<file path="src/rtl/_gate_bist.sv">
// Exhaustive-sweep self-test sequencer for an N_IN-input combinational gate.
// Holds each input vector SETTLE+1 cycles, compares against EXP, reports per-vector result.
module _gate_bist #(
    parameter int unsigned          N_IN   = 2,
    parameter logic [2**N_IN-1:0]   EXP    = 4'b1000,
    parameter int unsigned          SETTLE = 1
) (
    input  logic                 clk,
    input  logic                 rst_n,
    input  logic                 start,
    input  logic                 abort,
    output logic [N_IN-1:0]      dut_in,
    input  logic                 dut_out,
    output logic                 busy,
    output logic                 done,
    output logic                 pass,
    output logic [2**N_IN-1:0]   fail_vec,
    output logic [N_IN:0]        err_count
);

    localparam int unsigned NV = 2 ** N_IN;
    localparam int unsigned EW = N_IN + 1;
    localparam int unsigned CW = 4;
    localparam logic [CW-1:0]   SETTLE_C = CW'(SETTLE);
    localparam logic [N_IN-1:0] LAST     = N_IN'(NV - 1);

    typedef enum logic [1:0] {IDLE, RUN, DONE} state_t;

    state_t          state;
    logic [N_IN-1:0] idx;
    logic [CW-1:0]   cnt;
    logic            mismatch;

    // Gate output is compared directly at the sample edge, no synchroniser.
    always_comb begin
        mismatch = (dut_out != EXP[idx]);
    end

    always_ff @(posedge clk) begin
        if (!rst_n) begin
            state     <= IDLE;
            idx       <= '0;
            cnt       <= '0;
            dut_in    <= '0;
            busy      <= 1'b0;
            done      <= 1'b0;
            pass      <= 1'b0;
            fail_vec  <= '0;
            err_count <= '0;
        end else begin
            done <= 1'b0;
            case (state)
                IDLE: begin
                    if (start) begin
                        state     <= RUN;
                        idx       <= '0;
                        cnt       <= '0;
                        dut_in    <= '0;
                        fail_vec  <= '0;
                        err_count <= '0;
                        pass      <= 1'b0;
                        busy      <= 1'b1;
                    end
                end
                RUN: begin
                    if (abort) begin
                        // Partial results stay visible; no done pulse.
                        state  <= IDLE;
                        busy   <= 1'b0;
                        dut_in <= '0;
                        pass   <= 1'b0;
                        idx    <= '0;
                        cnt    <= '0;
                    end else if (cnt != SETTLE_C) begin
                        cnt <= cnt + CW'(1);
                    end else begin
                        if (mismatch) begin
                            fail_vec[idx] <= 1'b1;
                            err_count     <= err_count + EW'(1);
                        end
                        if (idx == LAST) begin
                            state  <= DONE;
                            busy   <= 1'b0;
                            done   <= 1'b1;
                            pass   <= (err_count == '0) && !mismatch;
                            dut_in <= '0;
                            idx    <= '0;
                            cnt    <= '0;
                        end else begin
                            idx    <= idx + N_IN'(1);
                            dut_in <= idx + N_IN'(1);
                            cnt    <= '0;
                        end
                    end
                end
                DONE: begin
                    state <= IDLE;
                end
                default: begin
                    state <= IDLE;
                end
            endcase
        end
    end

endmodule

</file>
<file path="config.mk">
export PLATFORM = ihp-sg13g2
export DESIGN_NAME = _gate_bist
export DESIGN_NICKNAME = d
export VERILOG_FILES = /design/src/rtl/_gate_bist.sv
export SDC_FILE = /design/constraint.sdc
export NUM_CORES = 1
export LEC_CHECK = 0
export BUFFER_PORTS_ARGS = -buffer_cell sg13g2_buf_1
export CAP_MARGIN = 20
export CORE_AREA = 20 20 83 86
export CTS_BUF_LIST = sg13g2_buf_8
export DETAILED_ROUTE_END_ITERATION = 7
export DIE_AREA = 0 0 103 106
export PLACE_DENSITY = 0.68
export SLEW_MARGIN = 20
export SYNTH_ARGS = -nofsm -noshare
export SYNTH_HDL_FRONTEND = slang
export SYNTH_SLANG_ARGS = --single-unit
</file>
<file path="constraint.sdc">
create_clock -name clk -period 1.2 [get_ports clk]
set_input_delay 0.06 -clock clk [delete_from_list [all_inputs] [get_ports clk]]
set_output_delay 0.06 -clock clk [all_outputs]
set_load 0.02 [all_outputs]
</file>
# Yosys cells after proc, flatten, opt, wreduce, memory -nomap -nowiden
# Cells that the tools add are included.
# word_totals
reg_bits,18
# op_classes
order_cmp,2
mux,38
reduce_logical,12
bitwise_logic,3
add_sub_neg,3
eq_ne,10
# op_table
op,n
$mux 4,6
$mux 2,8
$pmux 4 s2,2
$mux 3,4
$mux 1,11
$ne 2x2->1 const B,4
$pmux 2 s2,2
$ne 3x3->1 const B,2
$pmux 3 s2,1
$reduce_and 3->1,2
$reduce_and 5->1,1
$add 4x1->4 const B,1
$ne 4x1->1 const B,1
$or 4x4->4,1
$pmux 1 s2,2
$reduce_and 4->1,1
$reduce_or 4->1,1
$add 3x1->3 const B,1
$logic_not 3->1,1
$lt 2x3->1 const B,1
$add 2x1->2 const B,1
$bmux 1 s2,1
$demux 1 s2,1
$eq 2x1->1 const B,1
other kinds (9),11

# Depth between registers and ports, before layout
# Gate-level depths: netlist (run 1).
# logic_depth
word_depth,9
mapped_depth,5
ltp_nobuf,4

# Worst setup path before layout (run 1)
# Ideal clock, no wire load.
# synth_path
path_kind,reg-to-reg
from,register cnt[0]
to,register err_count[2]
arrival_ns,0.873
path_slack_ns,0.206
period_less_slack_ns,0.994
path_buffers,0
path_stages_with_launch,5
required_time_ns,1.080
setup_time_ns,0.120
path_cell_list,dfrbpq_1 nor2b_2 nand4_1 or4_1 nand3_1
# synth_between
elab_chain_cells,3
# synth_lines
item,line_no,source
"start, declared",31,logic [CW-1:0] cnt;
"start signal, assigned",75,cnt <= cnt + CW'(1);
$ne 4x1->1,74,end else if (cnt != SETTLE_C) begin
$ne 2x2->1 (no line),--,
$reduce_and 5->1 (no line),--,
"end signal, assigned",79,err_count <= err_count + EW'(1);
"end, declared",18,output logic [N_IN:0] err_count
# No other way between the ends.
# A chain may end at the register's enable or synchronous reset.

# Worst setup path after layout (run 1)
# layout_path
from,register cnt[0]
to,register done
# layout_between
elab_chain_cells,2
# layout_lines
item,line_no,source
$ne 4x1->1,74,
$reduce_or 4->1 (no line),--,
"end signal, assigned",46,done <= 1'b0;
"end signal, assigned",51,done <= 1'b0;
"end signal, assigned",84,done <= 1'b1;
"end, declared",15,"output logic done,"
# No other way between the ends.

==> run_results.csv, run 1 <==
group,metric,value,unit
place,placed_cells,146,
synth,avgSynthCellArea,15.8,um2
global_route,grt_max_degree,9,
drt,drtIter0Drc,56,
critical_path,path_max_fanout,6,
die,start_util,46.2,%
final_layout,final_cells,153,
synth,synth_top_area_share,50.6,%
cts,ctsResizeCount,0,
synth,yosys_warnings,1,
drt,wl_metal3,1.37,mm
drt,postRouteWirelength,3.17,mm
place,portBuffers,16,
final_layout,nNetsFinal,158,
sta,grt_setup_unrepaired,"false",
cts,clk_latency,0.14,ns
critical_path,critPathCaptureType,"flip-flop",
sta,tightest_slew,0.237,ns
min_path,hold_depth,3,
power_and_ir_drop,p_leak,108,nW
drt,wl_metal4,64,um
critical_path,crit_type,"reg2reg",
critical_path,arrival,1.07,ns
critical_path,cp_cell_sequence,"nor2b_2, nand4_1, buf_1, nor3_1",
final_layout,multi_input_area,782,um2
cts,cts_setup_buffers,0,
die,nWellTaps,0,
critical_path,crit_slowest_cell,"nand4_1",
min_path,hp-class,"in2reg",
final_layout,fin_util,56.4,%
synth,synth_seq_cells,18,
synth,yosys-top-cells-count,"dfrbpq_1, a21oi_1, inv_1",
final_layout,antenna-diode-count,0,
global_route,grt_util_all_layers,4.46,%
cts,postCtsHoldBufs,0,
sta,drv_fanout,0,
synth,synth_cell_types,27,
final_layout,syn2layout_area_growth,22.3,%
cts,cts_tree,"done",
cts,cts_buffers,5,
critical_path,max_stage_delay,0.26,ns
sta,tns,0,ns
global_route,grt_pass1_wl,5.29,mm
final_layout,drive_gt1_share,5.23,%
place,dp_hpwl,2.44,mm
synth,ys_top_cells_by_area,"dfrbpq_1, a21oi_1, nand4_1, nor3_1, nand2_1",
synth,synth_most_common_cell,"dfrbpq_1",
global_route,grt-ovfl-total,0,
synth,ys.flop_type,"dfrbpq_1",
die,ios,17,
cts,cts-htree-levels,2,
critical_path,critPathLaunchType,"flip-flop",
place,pre_cts_ws,0.122,ns
synth,yosysTopAreaCell,"dfrbpq_1",
drt,drc_errors,0,
global_route,antenna_found_initial,0,
outcome,outcome,"finished, final reports clean",
final_layout,fill_cells,224,
critical_path,crit_family,"simple AND/OR/NAND/NOR gates",
flow_run,cap_violations,0,
sta,maxSlewViolCount,0,
synth,syn_area,1740,um2
sta,max_freq,921,MHz
drt,final_antenna_net_count,0,
die,die_x,103,um
sta,setup_viol,0,
critical_path,r2r_cells,4,
final_layout,regArea,882,um2
drt,vias,870,
global_route,grt_pass1_vias,909,
power_and_ir_drop,p_per_area,640,nW/um2
power_and_ir_drop,peakVddDrop,0.00390,V
cts,clkTransAtPathRegs,0.02,ns
critical_path,worst_ep_required_time,1.18,ns
die,rows,16,
drt,wl_metal2,1.74,mm
die,core_area,3770,um2
place,gp_congestion,0.505,
critical_path,crit_buf_inv,1,
sta,post-route-period-util,90.5,%
drt,firstDrtPassIters,4,
drt,wire_per_inst,20.7,um
sta,max_slew_margin,90.5,%
die,die_h,106,um
sta,hold_violations,0,
sta,fin_ws,0.114,ns
drt,vias_per_cell,5.69,
critical_path,cp_num_cells,4,
sta,final.setup_skew,0.00187,ns
synth,synth.yosys.seq_area_share,50.6,%
cts,numClockSinks,18,
cts,clock_path_buffers,2,
die,dieArea,10900,um2
cts,clock-root-buffer,"buf_8",
synth,synth_cells,110,
sta,timing.final.crit_period,1.09,ns
## metrics by stage
| step | power [mW] | hold WS [ns] | cell area, um2 |
|---|---|---|---|
| 6_report | 1.36 | 0.164 | 2130 |
| 5_1_grt | 1.40 | 0.180 | 2130 |
| 4_1_cts | 1.37 | 0.156 | 2130 |
| 3_5_place_dp | 0.893 | 0.285 | 2000 |
| 3_3_place_gp | 0.893 | 0.279 | 2000 |
| 2_1_floorplan | 0.873 | 0.181 | 1870 |
## sequential cells by signal, indices dropped and copies added, names as in the netlist
name,count
cnt,4
fail_vec,4
err_count,3
idx,2
state,2
busy,1
done,1
pass,1
## placed cells by master, fill, tap and decap left out, types with 3 or more instances in the layout
cell type and count:
buf_1 21, dfrbpq_1 18, tiehi 18, a21oi_1 14, inv_1 12, nand4_1 9, nand2_1 9, nor3_1 8
o21ai_1 6, nand3_1 6, buf_8 5, nor2_1 4, nand2b_1 3, and3_1 3
## area by class of cell
class                      instances  area share [%]
multi-input combinational         79            36.7
clock buffer                       5            5.54
clock inverter                     2           0.511
timing repair buffer              21            7.16
sequential                        18            41.4
tie                               18            6.13
inverter                          10            2.56
## routing by layer
layer,vias to the layer above,track usage [%],part of all wire [%]
Metal1,471,-,-
Metal2,388,11.9,55
Metal3,11,6.71,43
Metal4,0,0,2.0
Metal5,-,0,0
## power breakdown
| group | internal, mW | switching (mW) | total, mW |
|---|---|---|---|
| Clock | 0.311 | 0.164 | 0.475 |
| Combinational | 0.0198 | 0.0424 | 0.0622 |
| Sequential | 0.822 | 0.00389 | 0.826 |
## cells by family after synthesis
| logic type | synth area share (%) |
|---|---|
| AO/OA/AOI/OAI | 12.8 |
| XOR/XNOR | 1.67 |
| buffers and inverters | 4.06 |
| flip-flops | 50.6 |
| multiplexers | 1.04 |
| other | 0.417 |
| AND/OR/NAND/NOR | 29.4 |
## worst register-to-register path: stages, from the launching register on
cell      delay, ns
dfrbpq_1       0.21
nor2b_2        0.18
nand4_1        0.26
buf_1          0.15
nor3_1         0.14
## worst paths after layout
path         slack (ns)        start          end
max                0.11       cnt[0]         done
min                0.16        rst_n         busy
max reg2reg        0.11       cnt[0]         done
min reg2reg        0.29  fail_vec[1]  fail_vec[1]
(Power assumes the default switching activity.)
==> run 2: changes to the inputs <==
- PLACE_DENSITY: 0.68 -> 0.66
==> run 2 against run 1 <==
Against the previous run:
- total power about the same
- global-route usage decreased by 0.15 points
- first-iteration DRC count decreased by 7.1%
- clock power about the same
- register-to-register slack about the same
- maximum frequency increased by 0.42%
- setup slack improved by 0.0046 ns
- clock skew about the same
- critical endpoint is now fail_vec[0]
==> run_results.csv, run 2 (synthesis results as in run 1) <==
group,metric,value,unit
die,dieArea,10900,um2
cts,postCtsHoldBufs,0,
global_route,antenna_found_initial,0,
final_layout,largestRegisters,"cnt x4, fail_vec x4, err_count x3",
sta,max_freq,924,MHz
critical_path,timing.rr.end,"fail_vec[0]",
die,die_h,106,um
min_path,hp-class,"in2reg",
global_route,use_metal4,0,%
min_path,whs_endpoint,"busy",
power_and_ir_drop,peakVddDrop,0.00507,V
cts,clkTransAtPathRegs,0.03,ns
critical_path,crit_type,"reg2reg",
power_and_ir_drop,seq_power_share,60.5,%
power_and_ir_drop,internal_power,1.15,mW
cts,numClockSinks,18,
critical_path,worst_ep_required_time,1.21,ns
outcome,outcome,"finished, final reports clean",
global_route,grt_pass1_vias,888,
critical_path,cp_cell_sequence,"nor2b_2, and4_1, nand4_1, a21oi_1",
die,rows,16,
global_route,grt-ovfl-total,0,
global_route,grt_use_metal3,7.18,%
drt,final_antenna_net_count,0,
critical_path,r2r_cells,4,
drt,vias,871,
min_path,hold_depth,3,
critical_path,rrSetupSlack,0.12,ns
global_route,use_metal2,10.5,%
drt,vias_per_cell,5.69,
critical_path,crit_buf_inv,0,
sta,post-route-period-util,90.1,%
cts,cts_setup_buffers,0,
final_layout,fill_cells,219,
drt,firstDrtPassIters,4,
critical_path,arrival,1.09,ns
place,portBuffers,16,
global_route,grt_max_degree,9,
sta,grt_setup_unrepaired,"false",
sta,timing.final.crit_period,1.08,ns
sta,tns,0,ns
critical_path,max_stage_delay,0.31,ns
final_layout,drive_gt1_share,5.23,%
cts,clock_path_buffers,2,
drt,postRouteWirelength,3.04,mm
final_layout,nNetsFinal,158,
critical_path,critPathCaptureType,"flip-flop",
sta,max_slew_margin,90.8,%
sta,drv_fanout,0,
final_layout,syn2layout_area_growth,22.3,%
power_and_ir_drop,comb_power_share,4.6,%
place,placed_cells,146,
sta,maxSlewViolCount,0,
power_and_ir_drop,p_per_area,641,nW/um2
cts,clock-root-buffer,"buf_8",
place,gp_congestion,0.517,
critical_path,regToRegStartpoint,"cnt[0]",
global_route,top_usage_layer,"Metal2",
cts,cts-htree-levels,2,
drt,drc_errors,0,
sta,tightest_slew,0.231,ns
power_and_ir_drop,clkPwrFrac,34.9,%
cts,cts_buffers,5,
flow_run,cap_violations,0,
die,nWellTaps,0,
sta,final.setup_skew,0.00203,ns
min_path,min-delay-start,"rst_n",
cts,ctsResizeCount,0,
sta,hold_violations,0,
final_layout,layout_commonest_cell,"buf_1",
final_layout,antenna-diode-count,0,
power_and_ir_drop,power.switching,0.211,mW
drt,wire_per_inst,19.9,um
die,core_area,3770,um2
critical_path,critical_path.startpoint,"cnt[0]",
global_route,grt_util_all_layers,4.31,%
final_layout,layout_common_cells,"buf_1, dfrbpq_1, tiehi",
drt,drtIter0Drc,52,
sta,setup_viol,0,
die,start_util,46.2,%
power_and_ir_drop,p_leak,110,nW
power_and_ir_drop,switching_share,15.5,%
place,dp_hpwl,2.34,mm
critical_path,path_max_fanout,8,
final_layout,final_cells,153,
global_route,grt_pass1_wl,5.05,mm
die,ios,17,
critical_path,critPathLaunchType,"flip-flop",
die,die_x,103,um
critical_path,crit_family,"simple AND/OR/NAND/NOR gates",
cts,clk_latency,0.14,ns
cts,cts_tree,"done",
critical_path,crit_slowest_cell,"and4_1",
==> run 2: cell type report <==
| class | instances | area (um2) | area share, % |
|---|---|---|---|
| Clock buffer | 5 | 118 | 5.54 |
| Clock inverter | 2 | 10.9 | 0.511 |
| Inverter | 10 | 54.4 | 2.56 |
| Multi-Input combinational cell | 79 | 782 | 36.7 |
| Sequential cell | 18 | 882 | 41.4 |
| Tie cell | 18 | 131 | 6.13 |
| Timing Repair Buffer | 21 | 152 | 7.16 |
==> run 2: worst max-delay path by stage <==
stage	to	slack [ns]	depth (start not counted)
after floorplan	err_count[2]	0.21	4
after global placement	fail_vec[3]	0.16	4
after detailed placement	fail_vec[0]	0.15	4
after CTS	fail_vec[0]	0.13	4
after global routing	idx[1]	0.03	4
final	fail_vec[0]	0.12	4
==> run 2: metrics by stage <==
| stage | hold WS (ns) | util, % | total power [mW] | setup WS [ns] | cell area [um2] |
|---|---|---|---|---|---|
| 6_report | 0.158 | 56.4 | 1.36 | 0.118 | 2130 |
| 5_1_grt | 0.175 | 56.4 | 1.41 | 0.0295 | 2130 |
| 4_1_cts | 0.154 | 56.4 | 1.37 | 0.128 | 2130 |
| 3_5_place_dp | 0.285 | 53.0 | 0.893 | 0.146 | 2000 |
| 3_3_place_gp | 0.279 | 53.0 | 0.892 | 0.157 | 2000 |
| 2_1_floorplan | 0.181 | - | 0.873 | 0.206 | 1870 |
==> run 2: power by group through the flow <==
| stage | Sequential [mW] | Combinational, mW | Clock [mW] |
|---|---|---|---|
| global placement | 0.832 | 0.0602 | 0 |
| finish | 0.826 | 0.0623 | 0.476 |
| floorplan | 0.834 | 0.0394 | 0 |
| CTS | 0.826 | 0.0610 | 0.485 |
| global route | 0.826 | 0.0701 | 0.514 |
| detailed placement | 0.832 | 0.0606 | 0 |
==> run 2: worst register-to-register path: stages (launching register included) <==
cell and delay [ns]:
dfrbpq_1 0.21, nor2b_2 0.18, and4_1 0.31, nand4_1 0.16, a21oi_1 0.10
==> run 2: metal layers <==
layer   share of wire [%]  routed length [um]  vias up
Metal2                 51                1550      381
Metal4                1.7                  52        2
Metal1                  -                   -      474
Metal3                 47                1430       14
Metal5               0.16                   5        -
==> run 3: changes to the inputs <==
- CORE_AREA: 20 20 83 86 -> default
- CORE_MARGIN: default -> 20
- CORE_UTILIZATION: default -> 30
- DIE_AREA: 0 0 103 106 -> default
- PLACE_DENSITY: 0.66 -> default
- RECOVER_POWER: default -> 25
==> run 3 against run 2 <==
Against the previous run:
- maximum frequency increased by 1.8%
- clock power decreased by 1%
- combinational power decreased by 2%
- first-iteration DRC count decreased by 31%
- global-route usage decreased by 0.93 points
- setup slack improved by 0.019 ns
- core utilization decreased by 17 points
- non-clock buffer count decreased by 1
- hold slack improved by 0.026 ns
- total power decreased by 0.45%
- critical path depth increased by 1
- critical path type unchanged
- critical endpoint is now err_count[2]
==> run_results.csv, run 3 (synthesis results as in run 1) <==
group,metric,value,unit
sta,max_freq,941,MHz
min_path,whs_endpoint,"fail_vec[2]",
power_and_ir_drop,power.switching,0.206,mW
power_and_ir_drop,total_power,1.36,mW
die,ios,17,
sta,post-route-period-util,88.6,%
power_and_ir_drop,p_leak,214,nW
drt,wl_metal3,1.23,mm
place,place_area,1990,um2
power_and_ir_drop,switching_share,15.2,%
min_path,min-delay-start,"dut_out",
critical_path,critical_path.startpoint,"cnt[0]",
place,pre_cts_ws,0.155,ns
cts,clk_latency,0.14,ns
die,core_area,5450,um2
min_path,hold_depth,3,
global_route,grt-ovfl-total,0,
die,nWellTaps,0,
sta,fin_ws,0.137,ns
drt,drc_errors,0,
critical_path,crit_slowest_cell,"dfrbpq_1",
power_and_ir_drop,comb_power_share,4.5,%
critical_path,arrival,1.08,ns
drt,vias_per_cell,5.63,
drt,wl_metal2,1.83,mm
drt,drtIter0Drc,36,
drt,postRouteWirelength,3.11,mm
sta,grt_setup_unrepaired,"false",
place,placed_cells,145,
cts,cts-htree-levels,2,
final_layout,fin_util,39.0,%
die,start_util,32.0,%
die,die_h,116,um
critical_path,r2r_cells,5,
die,rows,19,
die,die_x,116,um
power_and_ir_drop,internal_power,1.15,mW
critical_path,timing.rr.end,"err_count[2]",
place,portBuffers,16,
drt,firstDrtPassIters,4,
flow_run,cap_violations,0,
final_layout,antenna-diode-count,0,
drt,wl_metal4,57,um
cts,clock-root-buffer,"buf_8",
critical_path,worst_ep_required_time,1.22,ns
cts,postCtsHoldBufs,0,
critical_path,crit_type,"reg2reg",
sta,hold_violations,0,
global_route,grt_pass1_wl,5.14,mm
place,dp_hpwl,2.42,mm
power_and_ir_drop,clkPwrFrac,34.7,%
drt,vias,856,
final_layout,syn2layout_area_growth,21.9,%
place,gp_congestion,0.504,
die,dieArea,13500,um2
global_route,grt_pass1_vias,869,
critical_path,critPathCaptureType,"flip-flop",
cts,clkTransAtPathRegs,0.03,ns
cts,ctsResizeCount,0,
outcome,outcome,"finished, final reports clean",
critical_path,rrSetupSlack,0.14,ns
cts,cts_buffers,5,
global_route,grt_max_degree,9,
final_layout,nNetsFinal,157,
sta,whs,0.185,ns
cts,cts_setup_buffers,0,
final_layout,final_cells,152,
power_and_ir_drop,seq_power_share,60.8,%
critical_path,path_max_fanout,6,
final_layout,fin_area,2120,um2
sta,setup_viol,0,
sta,maxSlewViolCount,0,
final_layout,layout_commonest_cell,"buf_1",
sta,timing.final.crit_period,1.06,ns
global_route,antenna_found_initial,0,
final_layout,layout_common_cells,"buf_1, dfrbpq_1, tiehi",
global_route,grt_util_all_layers,3.38,%
sta,final.setup_skew,0.00190,ns
critical_path,max_stage_delay,0.21,ns
cts,numClockSinks,18,
final_layout,largestRegisters,"cnt x4, fail_vec x4, err_count x3",
cts,cts_tree,"done",
sta,max_slew_margin,91.8,%
critical_path,cp_cell_sequence,"nor2b_2, nand4_1, buf_1, or4_1, nand3_1",
drt,final_antenna_net_count,0,
final_layout,fill_cells,356,
drt,wire_per_inst,20.5,um
critical_path,regToRegStartpoint,"cnt[0]",
final_layout,drive_gt1_share,5.26,%
sta,drv_fanout,0,
cts,clock_path_buffers,2,
critical_path,critPathLaunchType,"flip-flop",
min_path,hp-class,"in2reg",
power_and_ir_drop,p_per_area,640,nW/um2
power_and_ir_drop,peakVddDrop,0.00353,V
sta,tns,0,ns
sta,tightest_slew,0.206,ns
run 3: changes by cell type in the layout (fill, tap and decap cells not counted):
cell / previous run / this run
buf_1: 21 / 20
run 3: layout make-up:
class / instances / area, um2 / area share [%]
tie: 18 / 131 / 6.15
timing repair buffer: 20 / 145 / 6.84
sequential: 18 / 882 / 41.5
multi-input combinational: 79 / 782 / 36.8
clock inverter: 2 / 10.9 / 0.513
clock buffer: 5 / 118 / 5.56
inverter: 10 / 54.4 / 2.56
run 3: power groups by stage:
| stage | logic, mW | clock network [mW] | registers (mW) |
|---|---|---|---|
| 2_1_floorplan | 0.0394 | 0 | 0.834 |
| 3_3_place_gp | 0.0587 | 0 | 0.832 |
| 5_1_grt | 0.0681 | 0.514 | 0.826 |
| 4_1_cts | 0.0597 | 0.482 | 0.826 |
| 6_report | 0.0608 | 0.471 | 0.826 |
| 3_5_place_dp | 0.0593 | 0 | 0.832 |
run 3: layer usage:
layer / vias to the layer above / GRT usage (%) / part of all wire, %
Metal5: - / 0 / 0
Metal4: 0 / 0 / 1.8
Metal3: 14 / 4.82 / 39
Metal2: 367 / 9.28 / 59
Metal1: 475 / - / -
run 3: worst max path at each step:
stage	endpoint	slack, ns
4_1_cts	err_count[2]	0.13
2_1_floorplan	err_count[2]	0.21
3_3_place_gp	fail_vec[2]	0.18
5_1_grt	err_count[2]	0.04
6_report	err_count[2]	0.14
3_5_place_dp	err_count[2]	0.15
run 3: critical path, delay by kind of cell, from the launching register on:
kind                   cells  cell delay (ns)
AND/OR/NAND/NOR            4             0.59
flip-flops                 1             0.21
buffers and inverters      1             0.14
